==> config.mk <==
export PLATFORM = ihp-sg13g2
export DESIGN_NAME = risc_div_sequencer_flat
export DESIGN_NICKNAME = d
export VERILOG_FILES = /design/src/rtl/risc_div_pkg.sv /design/src/rtl/risc_div_sequencer_if.sv /design/src/rtl/risc_div_iter_counter.sv /design/src/rtl/risc_div_sequencer.sv /design/src/flat_wrapper.sv
export SDC_FILE = /design/constraint.sdc
export NUM_CORES = 1
export LEC_CHECK = 0
export BUFFER_PORTS_ARGS = -buffer_cell sg13g2_buf_4
export CAP_MARGIN = 0
export CORE_AREA = 20 20 83 86
export DETAILED_ROUTE_END_ITERATION = 8
export DIE_AREA = 0 0 103 106
export GPL_ROUTABILITY_DRIVEN = 1
export HOLD_SLACK_MARGIN = 0.03
export PLACE_DENSITY = 0.48
export SETUP_SLACK_MARGIN = 0.15
export SYNTH_ARGS = -nofsm -noshare
export SYNTH_HDL_FRONTEND = slang
export SYNTH_SLANG_ARGS = --single-unit
==> constraint.sdc <==
create_clock -name clk -period 1.2 [get_ports clk]
set_input_delay 0.24 -clock clk [delete_from_list [all_inputs] [get_ports clk]]
set_output_delay 0.24 -clock clk [all_outputs]
set_load 0.01 [all_outputs]
==> src/rtl/risc_div_pkg.sv <==
// Shared types and sizing helpers for the restoring-divider sequencer.
// State encoding is fixed so datapath debug probes can decode it directly.
package risc_div_pkg;

   typedef enum logic [2:0] {
      StIdle  = 3'd0,
      StLoad  = 3'd1,
      StShift = 3'd2,
      StSub   = 3'd3,
      StFix   = 3'd4,
      StDone  = 3'd5
   } state_e;

   localparam int unsigned DefWidth = 32;

   // Datapath strobe bundle, kept together so the optional retiming stage is one register.
   typedef struct packed {
      logic ld_operands;
      logic shift_en;
      logic sub_en;
      logic restore_en;
      logic q_wr;
      logic q_bit;
   } strobe_t;

   function automatic int unsigned cnt_width(input int unsigned width);
      return (width < 2) ? 1 : $clog2(width);
   endfunction

endpackage

==> src/rtl/risc_div_sequencer_if.sv <==
// Handshake and datapath-control bundle between the issuing stage/datapath (master)
// and the divider sequencer (slave).
interface risc_div_sequencer_if
   import risc_div_pkg::*;
#(
   parameter int unsigned CNT_W = cnt_width(DefWidth)
) ();

   logic             start;
   logic             abort;
   logic             divisor_zero;
   logic             rem_neg;
   logic             busy;
   logic             done;
   logic             div_by_zero;
   logic             ld_operands;
   logic             shift_en;
   logic             sub_en;
   logic             restore_en;
   logic             q_wr;
   logic             q_bit;
   logic [CNT_W-1:0] iter_count;

   modport master (
      output start, abort, divisor_zero, rem_neg,
      input  busy, done, div_by_zero, ld_operands, shift_en, sub_en, restore_en, q_wr, q_bit,
             iter_count
   );

   modport slave (
      input  start, abort, divisor_zero, rem_neg,
      output busy, done, div_by_zero, ld_operands, shift_en, sub_en, restore_en, q_wr, q_bit,
             iter_count
   );

endinterface

==> src/rtl/risc_div_iter_counter.sv <==
// Quotient-bit iteration counter: clear has priority, increment wraps to zero at the
// terminal count WIDTH-1, which is also flagged on tc.
module risc_div_iter_counter
   import risc_div_pkg::*;
#(
   parameter int unsigned WIDTH = DefWidth,
   parameter int unsigned CNT_W = cnt_width(WIDTH)
) (
   input  logic             clk,
   input  logic             rst_n,
   input  logic             clr,
   input  logic             inc,
   output logic [CNT_W-1:0] count,
   output logic             tc
);

   localparam logic [CNT_W-1:0] LastIdx = CNT_W'(WIDTH - 1);

   logic [CNT_W-1:0] count_q;
   logic [CNT_W-1:0] count_d;

   always_comb begin
      count_d = count_q;
      if (clr) begin
         count_d = '0;
      end else if (inc) begin
         count_d = tc ? '0 : count_q + 1'b1;
      end
   end

   always_ff @(posedge clk or negedge rst_n) begin
      if (!rst_n) begin
         count_q <= '0;
      end else begin
         count_q <= count_d;
      end
   end

   assign tc    = (count_q == LastIdx);
   assign count = count_q;

endmodule

==> src/rtl/risc_div_sequencer.sv <==
// Control FSM for the restoring divider: LOAD, then WIDTH x (SHIFT, SUB, FIX), then DONE.
// Optional macro RISC_DIV_NEGEDGE_OUT_EN retimes the datapath strobes onto negedge clk.
module risc_div_sequencer
   import risc_div_pkg::*;
#(
   parameter int unsigned WIDTH = DefWidth,
   parameter int unsigned CNT_W = cnt_width(WIDTH)
) (
   input logic                 clk,
   input logic                 rst_n,
   risc_div_sequencer_if.slave bus
);

   state_e           state_q;
   state_e           state_d;
   strobe_t          strb;
   strobe_t          strb_out;
   logic             busy;
   logic             done;
   logic             dbz_q;
   logic             dbz_d;
   logic             cnt_clr;
   logic             cnt_inc;
   logic             cnt_tc;
   logic [CNT_W-1:0] iter_count;

   risc_div_iter_counter #(
      .WIDTH (WIDTH),
      .CNT_W (CNT_W)
   ) u_iter_counter (
      .clk   (clk),
      .rst_n (rst_n),
      .clr   (cnt_clr),
      .inc   (cnt_inc),
      .count (iter_count),
      .tc    (cnt_tc)
   );

   always_ff @(posedge clk or negedge rst_n) begin
      if (!rst_n) begin
         state_q <= StIdle;
         dbz_q   <= 1'b0;
      end else begin
         state_q <= state_d;
         dbz_q   <= dbz_d;
      end
   end

   // Abort beats every other exit of a busy state; it never touches the sticky error.
   always_comb begin
      state_d = state_q;
      strb    = '0;
      busy    = 1'b0;
      done    = 1'b0;
      cnt_clr = 1'b0;
      cnt_inc = 1'b0;
      dbz_d   = dbz_q;
      unique case (state_q)
         StIdle: begin
            if (bus.start) begin
               state_d = StLoad;
               cnt_clr = 1'b1;
               dbz_d   = 1'b0;
            end
         end
         StLoad: begin
            busy             = 1'b1;
            strb.ld_operands = 1'b1;
            if (bus.abort) begin
               state_d = StIdle;
               cnt_clr = 1'b1;
            end else if (bus.divisor_zero) begin
               state_d = StDone;
               dbz_d   = 1'b1;
            end else begin
               state_d = StShift;
            end
         end
         StShift: begin
            busy          = 1'b1;
            strb.shift_en = 1'b1;
            if (bus.abort) begin
               state_d = StIdle;
               cnt_clr = 1'b1;
            end else begin
               state_d = StSub;
            end
         end
         StSub: begin
            busy        = 1'b1;
            strb.sub_en = 1'b1;
            if (bus.abort) begin
               state_d = StIdle;
               cnt_clr = 1'b1;
            end else begin
               state_d = StFix;
            end
         end
         StFix: begin
            busy            = 1'b1;
            strb.q_wr       = 1'b1;
            strb.q_bit      = ~bus.rem_neg;
            strb.restore_en = bus.rem_neg;
            if (bus.abort) begin
               state_d = StIdle;
               cnt_clr = 1'b1;
            end else begin
               cnt_inc = 1'b1;
               state_d = cnt_tc ? StDone : StShift;
            end
         end
         StDone: begin
            done    = 1'b1;
            state_d = StIdle;
         end
         default: begin
            state_d = StIdle;
         end
      endcase
   end

`ifdef RISC_DIV_NEGEDGE_OUT_EN
   strobe_t strb_q;

   // Half-cycle retiming: strobes are held stable across the posedge the datapath uses.
   always_ff @(negedge clk or negedge rst_n) begin
      if (!rst_n) begin
         strb_q <= '0;
      end else begin
         strb_q <= strb;
      end
   end

   assign strb_out = strb_q;
`else
   assign strb_out = strb;
`endif

   assign bus.busy        = busy;
   assign bus.done        = done;
   assign bus.div_by_zero = dbz_q;
   assign bus.iter_count  = iter_count;
   assign bus.ld_operands = strb_out.ld_operands;
   assign bus.shift_en    = strb_out.shift_en;
   assign bus.sub_en      = strb_out.sub_en;
   assign bus.restore_en  = strb_out.restore_en;
   assign bus.q_wr        = strb_out.q_wr;
   assign bus.q_bit       = strb_out.q_bit;

endmodule

==> src/flat_wrapper.sv <==
// flat-port wrapper written by rule: the top's interface ports become plain ports
module risc_div_sequencer_flat import risc_div_pkg::*;
#(
   parameter int unsigned WIDTH = DefWidth,
   parameter int unsigned CNT_W = cnt_width(WIDTH)
)
  (clk, rst_n, bus_start, bus_abort, bus_divisor_zero, bus_rem_neg, bus_busy, bus_done, bus_div_by_zero, bus_ld_operands, bus_shift_en, bus_sub_en, bus_restore_en, bus_q_wr, bus_q_bit, bus_iter_count);
  risc_div_sequencer_if #(.CNT_W(CNT_W)) bus_i ();
  input logic clk;
  input logic rst_n;
  input wire logic [$bits(bus_i.start)-1:0] bus_start;
  input wire logic [$bits(bus_i.abort)-1:0] bus_abort;
  input wire logic [$bits(bus_i.divisor_zero)-1:0] bus_divisor_zero;
  input wire logic [$bits(bus_i.rem_neg)-1:0] bus_rem_neg;
  output wire logic [$bits(bus_i.busy)-1:0] bus_busy;
  output wire logic [$bits(bus_i.done)-1:0] bus_done;
  output wire logic [$bits(bus_i.div_by_zero)-1:0] bus_div_by_zero;
  output wire logic [$bits(bus_i.ld_operands)-1:0] bus_ld_operands;
  output wire logic [$bits(bus_i.shift_en)-1:0] bus_shift_en;
  output wire logic [$bits(bus_i.sub_en)-1:0] bus_sub_en;
  output wire logic [$bits(bus_i.restore_en)-1:0] bus_restore_en;
  output wire logic [$bits(bus_i.q_wr)-1:0] bus_q_wr;
  output wire logic [$bits(bus_i.q_bit)-1:0] bus_q_bit;
  output wire logic [$bits(bus_i.iter_count)-1:0] bus_iter_count;
  assign bus_i.start = bus_start;
  assign bus_i.abort = bus_abort;
  assign bus_i.divisor_zero = bus_divisor_zero;
  assign bus_i.rem_neg = bus_rem_neg;
  assign bus_busy = bus_i.busy;
  assign bus_done = bus_i.done;
  assign bus_div_by_zero = bus_i.div_by_zero;
  assign bus_ld_operands = bus_i.ld_operands;
  assign bus_shift_en = bus_i.shift_en;
  assign bus_sub_en = bus_i.sub_en;
  assign bus_restore_en = bus_i.restore_en;
  assign bus_q_wr = bus_i.q_wr;
  assign bus_q_bit = bus_i.q_bit;
  assign bus_iter_count = bus_i.iter_count;
  risc_div_sequencer #(.WIDTH(WIDTH), .CNT_W(CNT_W)) u_core (.clk(clk), .rst_n(rst_n), .bus(bus_i));
endmodule
==> qor.yml, run 1 <==
run_status: "finished, final reports clean"
worst_pin_slew_ps: 346
ant_nets: 0
cp_slowest_stage_delay_ps: 220
drv_fanout: 0
reg2reg_depth: 5
syn-cell-area_um2: 1010
path_max_fanout: 6
postPlaceCellArea_um2: 1260
cts_buffer_depth: 2
dp_hpwl_um: 1660
pre_cts_ws_ps: 221
gp_congestion: 0.482
clkSlewWorstSetupHoldPaths_ps: 60
setup_viol: 0
root_buffer: "buf_2"
metal4_length_um: 26
start_kind: "flop"
syn_avg_cell_area_um2: 15.8
top_layer: "Metal4"
core_um2: 3770
grt_use_total_pct: 2.89
dieWidth_um: 103
p_leak_uw: 0.155
drc: 0
clock.fmax_mhz: 982
pin_count: 20
synthDistinctLibCells: 22
whs_ps: 227
tritoncts: "built"
grt_max_degree: 9
dr.first_iter.drc_count: 43
drv_slew: 0
worstPathCellList: "nand2b_1, buf_2, nor3_2, buf_4"
clk_latency_ps: 160
wirelength_metal2_um: 1290
nWellTaps: 0
powerDensity_nw_per_um2: 718
synthesis.nets: 70
path_class: "flop to output pin"
vdd_drop_max_mv: 7.49
rows: 16
grt_pass1_vias: 514
critPathSlowestCell: "dfrbpq_2"
initial_core_util_pct: 26.8
min_path_cells: 2
h-tree-depth: 1
grt_pass1_wl_um: 3340
reg2reg_slack_ps: 260
hold_start: "bus_abort"
cts_sinks: 9
grt_overflow: 0
synth_seq_cells: 9
r2r-start: "u_core.state_q[1]"
fin_area_um2: 1360
holdPathEnd: "u_core.state_q[2]"
fp.dieArea_um2: 10900
cap_violations: 0
wl_per_cell_um: 23.1
setup-tns-final_ps: 0
ys_warn_count: 1
arrival_ps: 780
synth_cells: 64
drt-total-wl_um: 2170
viasPerCell: 5.40
drive_above_1_share_pct: 36.2
finClkSkew_ps: 1.20
syn2layout_area_growth_pct: 34.3
cts_made_buffers: 3
regToRegEndpoint: "u_core.u_iter_counter.count[1]"
die_h_um: 106
endpoint_kind: "output pin"
vias: 508
critPathRequiredTime_ps: 960
relSlewSlack_pct: 86.2
first_pass_iters: 2
hold_violations: 0
finalCritPeriodShare_pct: 84.9
hold_path_class: "input pin to flop"
post-route-min-period_ps: 1020
rsz0062_at_grt: "true"
port_buffers: 19
ys_seq_area_share_pct: 43.6
metal3_length_um: 852
antenna_found_initial: 0
antennaDiodeCount: 0
fin_nets: 101
setup_slack_ps: 182
## cells by family after synthesis
family | synth area share, %
compound gates | 5.03
buf+inv | 5.03
simple gates | 33.9
mux | 3.77
flops | 43.6
xor+xnor | 8.62
## cells in the mapped netlist, drive strengths merged
master  number  area share [%]
inv          1            0.54
and2         3             2.7
a221oi       1             1.4
nand2        5             3.6
or2          1            0.90
a21oi        3             2.7
o21ai        1            0.90
nand4        1             1.1
nor2        16              12
xor2         5             7.2
nand2b       5             4.5
nor2b        2             2.2
xnor2        1             1.4
nand3        5             4.5
buf          1             4.5
nor3         1            0.90
dfrbpq       9              44
mux2         2             3.8
and4         1             1.4
## sequential cells by signal, summed over array words and instances (netlist names)
register,count
u_core.bus.div_by_zero,1
u_core.u_iter_counter.count,5
u_core.state_q,3
## timing repair
item,in CTS,in global routing
pin swaps,1,2
setup buffers,1,5
resized for setup,4,4
hold buffers,0,0
endpoints found under the setup margin,4,7
## cell type report
cell class | instances | area (µm²)
multi-input combinational | 53 | 537
timing repair buffer | 27 | 336
clock inverter | 1 | 5.44
sequential | 9 | 446
inverter | 1 | 5.44
fill | 259 | 2420
clock buffer | 3 | 27.2
## where the power goes
part	switching (µW)	internal, µW
sequential	41.9	468
clock	68.2	52.2
combinational	167	177
## worst max-delay path by stage
stage                                  from              to  slack [ps]  cells after the start
final                     u_core.state_q[1]       bus_q_bit         180                      4
after global routing      u_core.state_q[1]       bus_q_bit         100                      4
after CTS                 u_core.state_q[1]       bus_q_bit         140                      4
after detailed placement  u_core.state_q[2]  bus_restore_en         220                      4
after global placement    u_core.state_q[2]  bus_restore_en         240                      4
after floorplan           u_core.state_q[2]  bus_restore_en         320                      3
## per-layer routing
metal | vias up | global-route usage [%]
Metal3 | 4 | 3.95
Metal4 | 0 | 0
Metal5 | - | 0
Metal2 | 227 | 8.28
Metal1 | 277 | -
## critical path: cells and delay by family, from the launching register on
family                 cells  cell delay, ps
flip-flops                 1             220
AND/OR/NAND/NOR            2             180
buffers and inverters      2             210
## placed cells by master (no fill, tap or decap), types with 4 or more instances in the layout
cell type / count
buf_4: 19
nand2b_1: 5
buf_2: 4
nor2_1: 11
nand3_1: 5
nand2_1: 5
nor2_2: 5
buf_1: 7
xor2_1: 5
dfrbpq_1: 6
## through the flow
| step | util (%) | cells | total power, µW |
|---|---|---|---|
| 2_1_floorplan | - | 64 | 726 |
| 3_3_place_gp | 33.3 | 84 | 829 |
| 3_5_place_dp | 33.3 | 84 | 826 |
| 4_1_cts | 34.6 | 89 | 958 |
| 5_1_grt | 36.0 | 94 | 1040 |
| 6_report | 36.0 | 94 | 974 |
No activity file was read; power rests on OpenSTA's default activity.
==> run 2: changes to the inputs <==
--- a/config.mk
+++ b/config.mk
@@ -5,6 +5,7 @@
 export SDC_FILE = /design/constraint.sdc
 export NUM_CORES = 1
 export LEC_CHECK = 0
+export ABC_AREA = 1
 export BUFFER_PORTS_ARGS = -buffer_cell sg13g2_buf_4
 export CAP_MARGIN = 0
 export CORE_AREA = 20 20 83 86
@@ -12,7 +13,7 @@
 export DIE_AREA = 0 0 103 106
 export GPL_ROUTABILITY_DRIVEN = 1
 export HOLD_SLACK_MARGIN = 0.03
-export PLACE_DENSITY = 0.48
+export PLACE_DENSITY = 0.47
 export SETUP_SLACK_MARGIN = 0.15
 export SYNTH_ARGS = -nofsm -noshare
 export SYNTH_HDL_FRONTEND = slang
==> constraint.sdc (replaced) <==
create_clock -name clk -period 0.9 [get_ports clk]
set_input_delay 0.18 -clock clk [delete_from_list [all_inputs] [get_ports clk]]
set_output_delay 0.18 -clock clk [all_outputs]
set_load 0.01 [all_outputs]
==> qor.yml, run 2 <==
run_status: "finished with violations"
violations: "negative setup slack"
metal3_length_um: 897
antenna_found_initial: 0
clockPowerShare_pct: 9.7
metal4_length_um: 8
drv_slew: 0
setup_slack_ps: -36.6
drv_fanout: 0
p_comb_share_pct: 46.3
cap_violations: 0
hold_violations: 0
syn2layout_area_growth_pct: 63.4
synth_cells: 68
dp_hpwl_um: 1680
grt_pass1_vias: 580
yosysTopAreaCell: "dfrbpq_1"
p_leak_uw: 0.146
relSlewSlack_pct: 93.3
fin_total_pwr_uw: 1620
setup-tns-final_ps: -204
ys_seq_area_share_pct: 47.0
critPathRequiredTime_ps: 720
vias: 547
gp_congestion: 0.485
rows: 16
finClkSkew_ps: 0.463
synthesis.nets: 74
clkSlewWorstSetupHoldPaths_ps: 60
drt-total-wl_um: 2170
syn-cell-area_um2: 938
synthDistinctLibCells: 17
finalCritPeriodShare_pct: 104
dieWidth_um: 103
cts_buffer_depth: 2
synth.most_common_cell: "nand2_1"
synth_seq_cells: 9
nWellTaps: 0
die_h_um: 106
cts_made_buffers: 3
seqPwrFrac_pct: 44.0
drc: 0
fp.dieArea_um2: 10900
post-route-min-period_ps: 937
arrival_ps: 760
h-tree-depth: 1
power_switching_uw: 475
pin_count: 20
syn_avg_cell_area_um2: 13.8
synth_commonest_cells: "nand2_1, dfrbpq_1, nor2_1"
synth_ff_type: "dfrbpq_1"
dr.first_iter.drc_count: 28
synth_top_area_share_pct: 47.0
pre_cts_ws_ps: 52.7
clock.fmax_mhz: 1070
tritoncts: "built"
largest_register_ff_count: 5
path_class: "flop to output pin"
root_buffer: "buf_2"
p_sw_share_pct: 29.3
wl_per_cell_um: 18.7
path_max_fanout: 4
start_kind: "flop"
initial_core_util_pct: 24.9
grt_max_degree: 9
p_int_uw: 1140
first_pass_iters: 4
final_common_cell: "buf_4"
hold_path_class: "input pin to async pin"
final_cells: 116
dp.cells: 96
endpoint_kind: "output pin"
vdd_drop_max_mv: 5.72
drive_above_1_share_pct: 45.7
setup_viol: 9
ys_warn_count: 1
viasPerCell: 4.72
layout_common_cells: "buf_4, buf_1, nand2_1, buf_2, nand3_1"
grt_pass1_wl_um: 3560
powerDensity_nw_per_um2: 1060
grt_overflow: 0
fin_nets: 123
ant_nets: 0
worst_pin_slew_ps: 167
clk_latency_ps: 150
utilization_pct: 40.6
grt_use_total_pct: 2.98
port_buffers: 19
synth_area_leaders: "dfrbpq_1, nand2_1, nor2_1"
core_um2: 3770
wirelength_metal2_um: 1260
rsz0062_at_grt: "true"
antennaDiodeCount: 0
cts_sinks: 9
run 2: logic make-up after synthesis:
| group | share of synthesized area [%] |
|---|---|
| and+or+nand+nor | 46.2 |
| AOI/OAI and AO/OA | 0.967 |
| xor gates and xnor gates | 1.55 |
| DFF | 47.0 |
| buffers and inverters | 4.26 |
run 2: worst paths after layout:
check	from	end	slack, ps	cells past startpoint
min reg2reg	u_core.bus.div_by_zero	u_core.bus.div_by_zero	300	2
max reg2reg	u_core.state_q[0]	u_core.u_iter_counter.count[1]	-30	7
max	u_core.state_q[0]	bus_q_wr	-40	6
min	rst_n	u_core.u_iter_counter.count[1]	190	1
min in group clk	bus_start	u_core.state_q[0]	250	3
max in group asynchronous	rst_n	u_core.bus.div_by_zero	520	2
run 2: timing repair:
action                     4_1_cts  5_1_grt
resized for setup               12       11
setup buffers                   14        2
setup endpoints to repair       17       19
pin swaps                        7        4
hold buffers                     0        0
run 2: per-stage QoR:
step | area [µm²] | hold WS (ps)
3_5_place_dp | 1300 | 291
4_1_cts | 1480 | 179
5_1_grt | 1530 | 173
2_1_floorplan | 949 | 277
3_3_place_gp | 1300 | 289
6_report | 1530 | 191
run 2: routing by layer:
metal | track usage, % | vias to the layer above | share of wire, %
Metal5 | 0 | - | 0
Metal4 | 0 | 0 | 0.37
Metal3 | 4.34 | 4 | 41
Metal2 | 8.14 | 223 | 58
Metal1 | - | 320 | -
run 2: worst max-delay path, cell delays in order (launching register included):
cell and delay [ps]:
dfrbpq_2 210, nor2_2 70, nand2_2 50, buf_2 90, buf_1 70, inv_2 30, buf_8 60
run 2: power by group through the flow:
stage	clock network, µW	registers, µW	logic [µW]
after floorplan	0	727	288
after global placement	0	717	615
after detailed placement	0	719	612
after CTS	167	710	731
after global routing	181	719	846
final	158	712	749
run 2: area by class of cell:
| cell class | instances | area [µm²] |
|---|---|---|
| fill | 260 | 2240 |
| timing repair buffer | 44 | 495 |
| clock inverter | 1 | 5.44 |
| inverter | 7 | 41.7 |
| multi-input combinational | 52 | 515 |
| clock buffer | 3 | 27.2 |
| sequential | 9 | 448 |
==> run 3: changes to the inputs <==
--- a/config.mk
+++ b/config.mk
@@ -14,7 +14,7 @@
 export GPL_ROUTABILITY_DRIVEN = 1
 export HOLD_SLACK_MARGIN = 0.03
 export PLACE_DENSITY = 0.47
-export SETUP_SLACK_MARGIN = 0.15
+export SLEW_MARGIN = 5
 export SYNTH_ARGS = -nofsm -noshare
 export SYNTH_HDL_FRONTEND = slang
 export SYNTH_SLANG_ARGS = --single-unit
==> qor.yml, run 3 (synthesis gave the netlist of run 2 again) <==
setup-tns-final_ps: -161
grt_max_degree: 9
relSlewSlack_pct: 93.4
worst_pin_slew_ps: 167
viasPerCell: 4.92
die_h_um: 106
rsz0062_at_grt: "true"
p_int_uw: 1100
critPathRequiredTime_ps: 940
vias: 541
seqPwrFrac_pct: 45.9
tritoncts: "built"
dp_hpwl_um: 1720
ant_nets: 0
finClkSkew_ps: 2.25
path_class: "flop to flop"
clockPowerShare_pct: 10.1
setup_slack_ps: -39.0
root_buffer: "buf_2"
antenna_found_initial: 0
cap_violations: 0
final_common_cell: "buf_4"
dieWidth_um: 103
nWellTaps: 0
cts_buffer_depth: 2
p_sw_share_pct: 29.3
metal4_length_um: 5
drt-total-wl_um: 2200
pin_count: 20
fin_nets: 117
grt_pass1_wl_um: 3450
drv_slew: 0
clk_latency_ps: 160
cts_made_buffers: 3
start_kind: "flop"
reg2reg_depth: 7
hold_path_class: "input pin to async pin"
fp.dieArea_um2: 10900
hold_violations: 0
grt_use_total_pct: 2.94
first_pass_iters: 3
h-tree-depth: 1
metal3_length_um: 1140
rows: 16
syn2layout_area_growth_pct: 53.6
port_buffers: 19
initial_core_util_pct: 24.9
setup_viol: 6
core_um2: 3770
endpoint_kind: "flop"
largest_register_ff_count: 5
drc: 0
drv_fanout: 0
path_max_fanout: 8
vdd_drop_max_mv: 12.7
power_switching_uw: 453
antennaDiodeCount: 0
hold_buffers: 0
gp_congestion: 0.504
wl_per_cell_um: 20.0
dr.first_iter.drc_count: 24
utilization_pct: 38.2
grt_overflow: 0
violations: "negative setup slack"
post-route-min-period_ps: 939
cts_sinks: 9
layout_common_cells: "buf_4, buf_1, nand2_1"
powerDensity_nw_per_um2: 1070
grt_pass1_vias: 584
finalCritPeriodShare_pct: 104
run_status: "finished with violations"
p_leak_uw: 0.152
clock.fmax_mhz: 1060
clkSlewWorstSetupHoldPaths_ps: 60
drive_above_1_share_pct: 39.1
p_comb_share_pct: 44.0
wirelength_metal2_um: 1060
arrival_ps: 980
-- run 3: cell types whose count changed in the layout (fill, tap and decap cells not counted), moves of 2 or more --
cell	change
nor3_2	-2
buf_1	-2
buf_2	-3
nor3_1	+2
-- run 3: worst max-delay path, cell delays in order (launching register included) --
cell	delay, ps
dfrbpq_2	210
nor2_2	80
nand2_2	60
buf_1	80
nor2b_2	140
nand2b_1	110
nand2_1	50
nor2b_2	100
-- run 3: final timing paths --
check | startpoint | end | slack [ps]
max | u_core.state_q[1] | u_core.u_iter_counter.count[2] | -40
min | rst_n | u_core.u_iter_counter.count[1] | 220
max reg2reg | u_core.state_q[1] | u_core.u_iter_counter.count[2] | -40
min reg2reg | u_core.bus.div_by_zero | u_core.bus.div_by_zero | 300
max in group asynchronous | rst_n | u_core.bus.div_by_zero | 500
min in group clk | bus_start | u_core.state_q[0] | 250
-- run 3: final cells by class --
type,instances,area [µm²]
clock inverter,1,5.44
inverter,7,39.9
multi-input combinational,52,492
clock buffer,3,27.2
fill,263,2330
timing repair buffer,38,430
sequential,9,446
-- run 3: routing by layer --
metal | vias to the layer above | GRT usage, % | part of all wire, %
Metal5 | - | 0 | 0
Metal1 | 308 | - | -
Metal3 | 2 | 5.46 | 52
Metal4 | 0 | 0 | 0.23
Metal2 | 231 | 6.39 | 48
-- run 3: stage by stage --
step | cells | area, µm² | setup slack, ps | total power [µW] | hold WS (ps)
2_1_floorplan | 68 | 938 | 54.0 | 997 | 277
3_3_place_gp | 96 | 1280 | 43.8 | 1300 | 287
3_5_place_dp | 96 | 1280 | 43.9 | 1290 | 284
4_1_cts | 104 | 1360 | -45.5 | 1510 | 219
5_1_grt | 110 | 1440 | -107 | 1670 | 205
6_report | 110 | 1440 | -39.0 | 1550 | 221
-- run 3: repair_timing --
| action | 4_1_cts | 5_1_grt |
|---|---|---|
| pin swaps | 2 | 7 |
| endpoints found under the setup margin | 7 | 16 |
| setup buffers | 4 | 6 |
| resized for setup | 5 | 12 |
-- run 3: power by group through the flow --
stage	clock network [µW]	logic, µW	registers, µW
2_1_floorplan	0	281	717
3_3_place_gp	0	586	709
3_5_place_dp	0	582	712
4_1_cts	164	635	707
5_1_grt	184	774	715
6_report	156	681	711
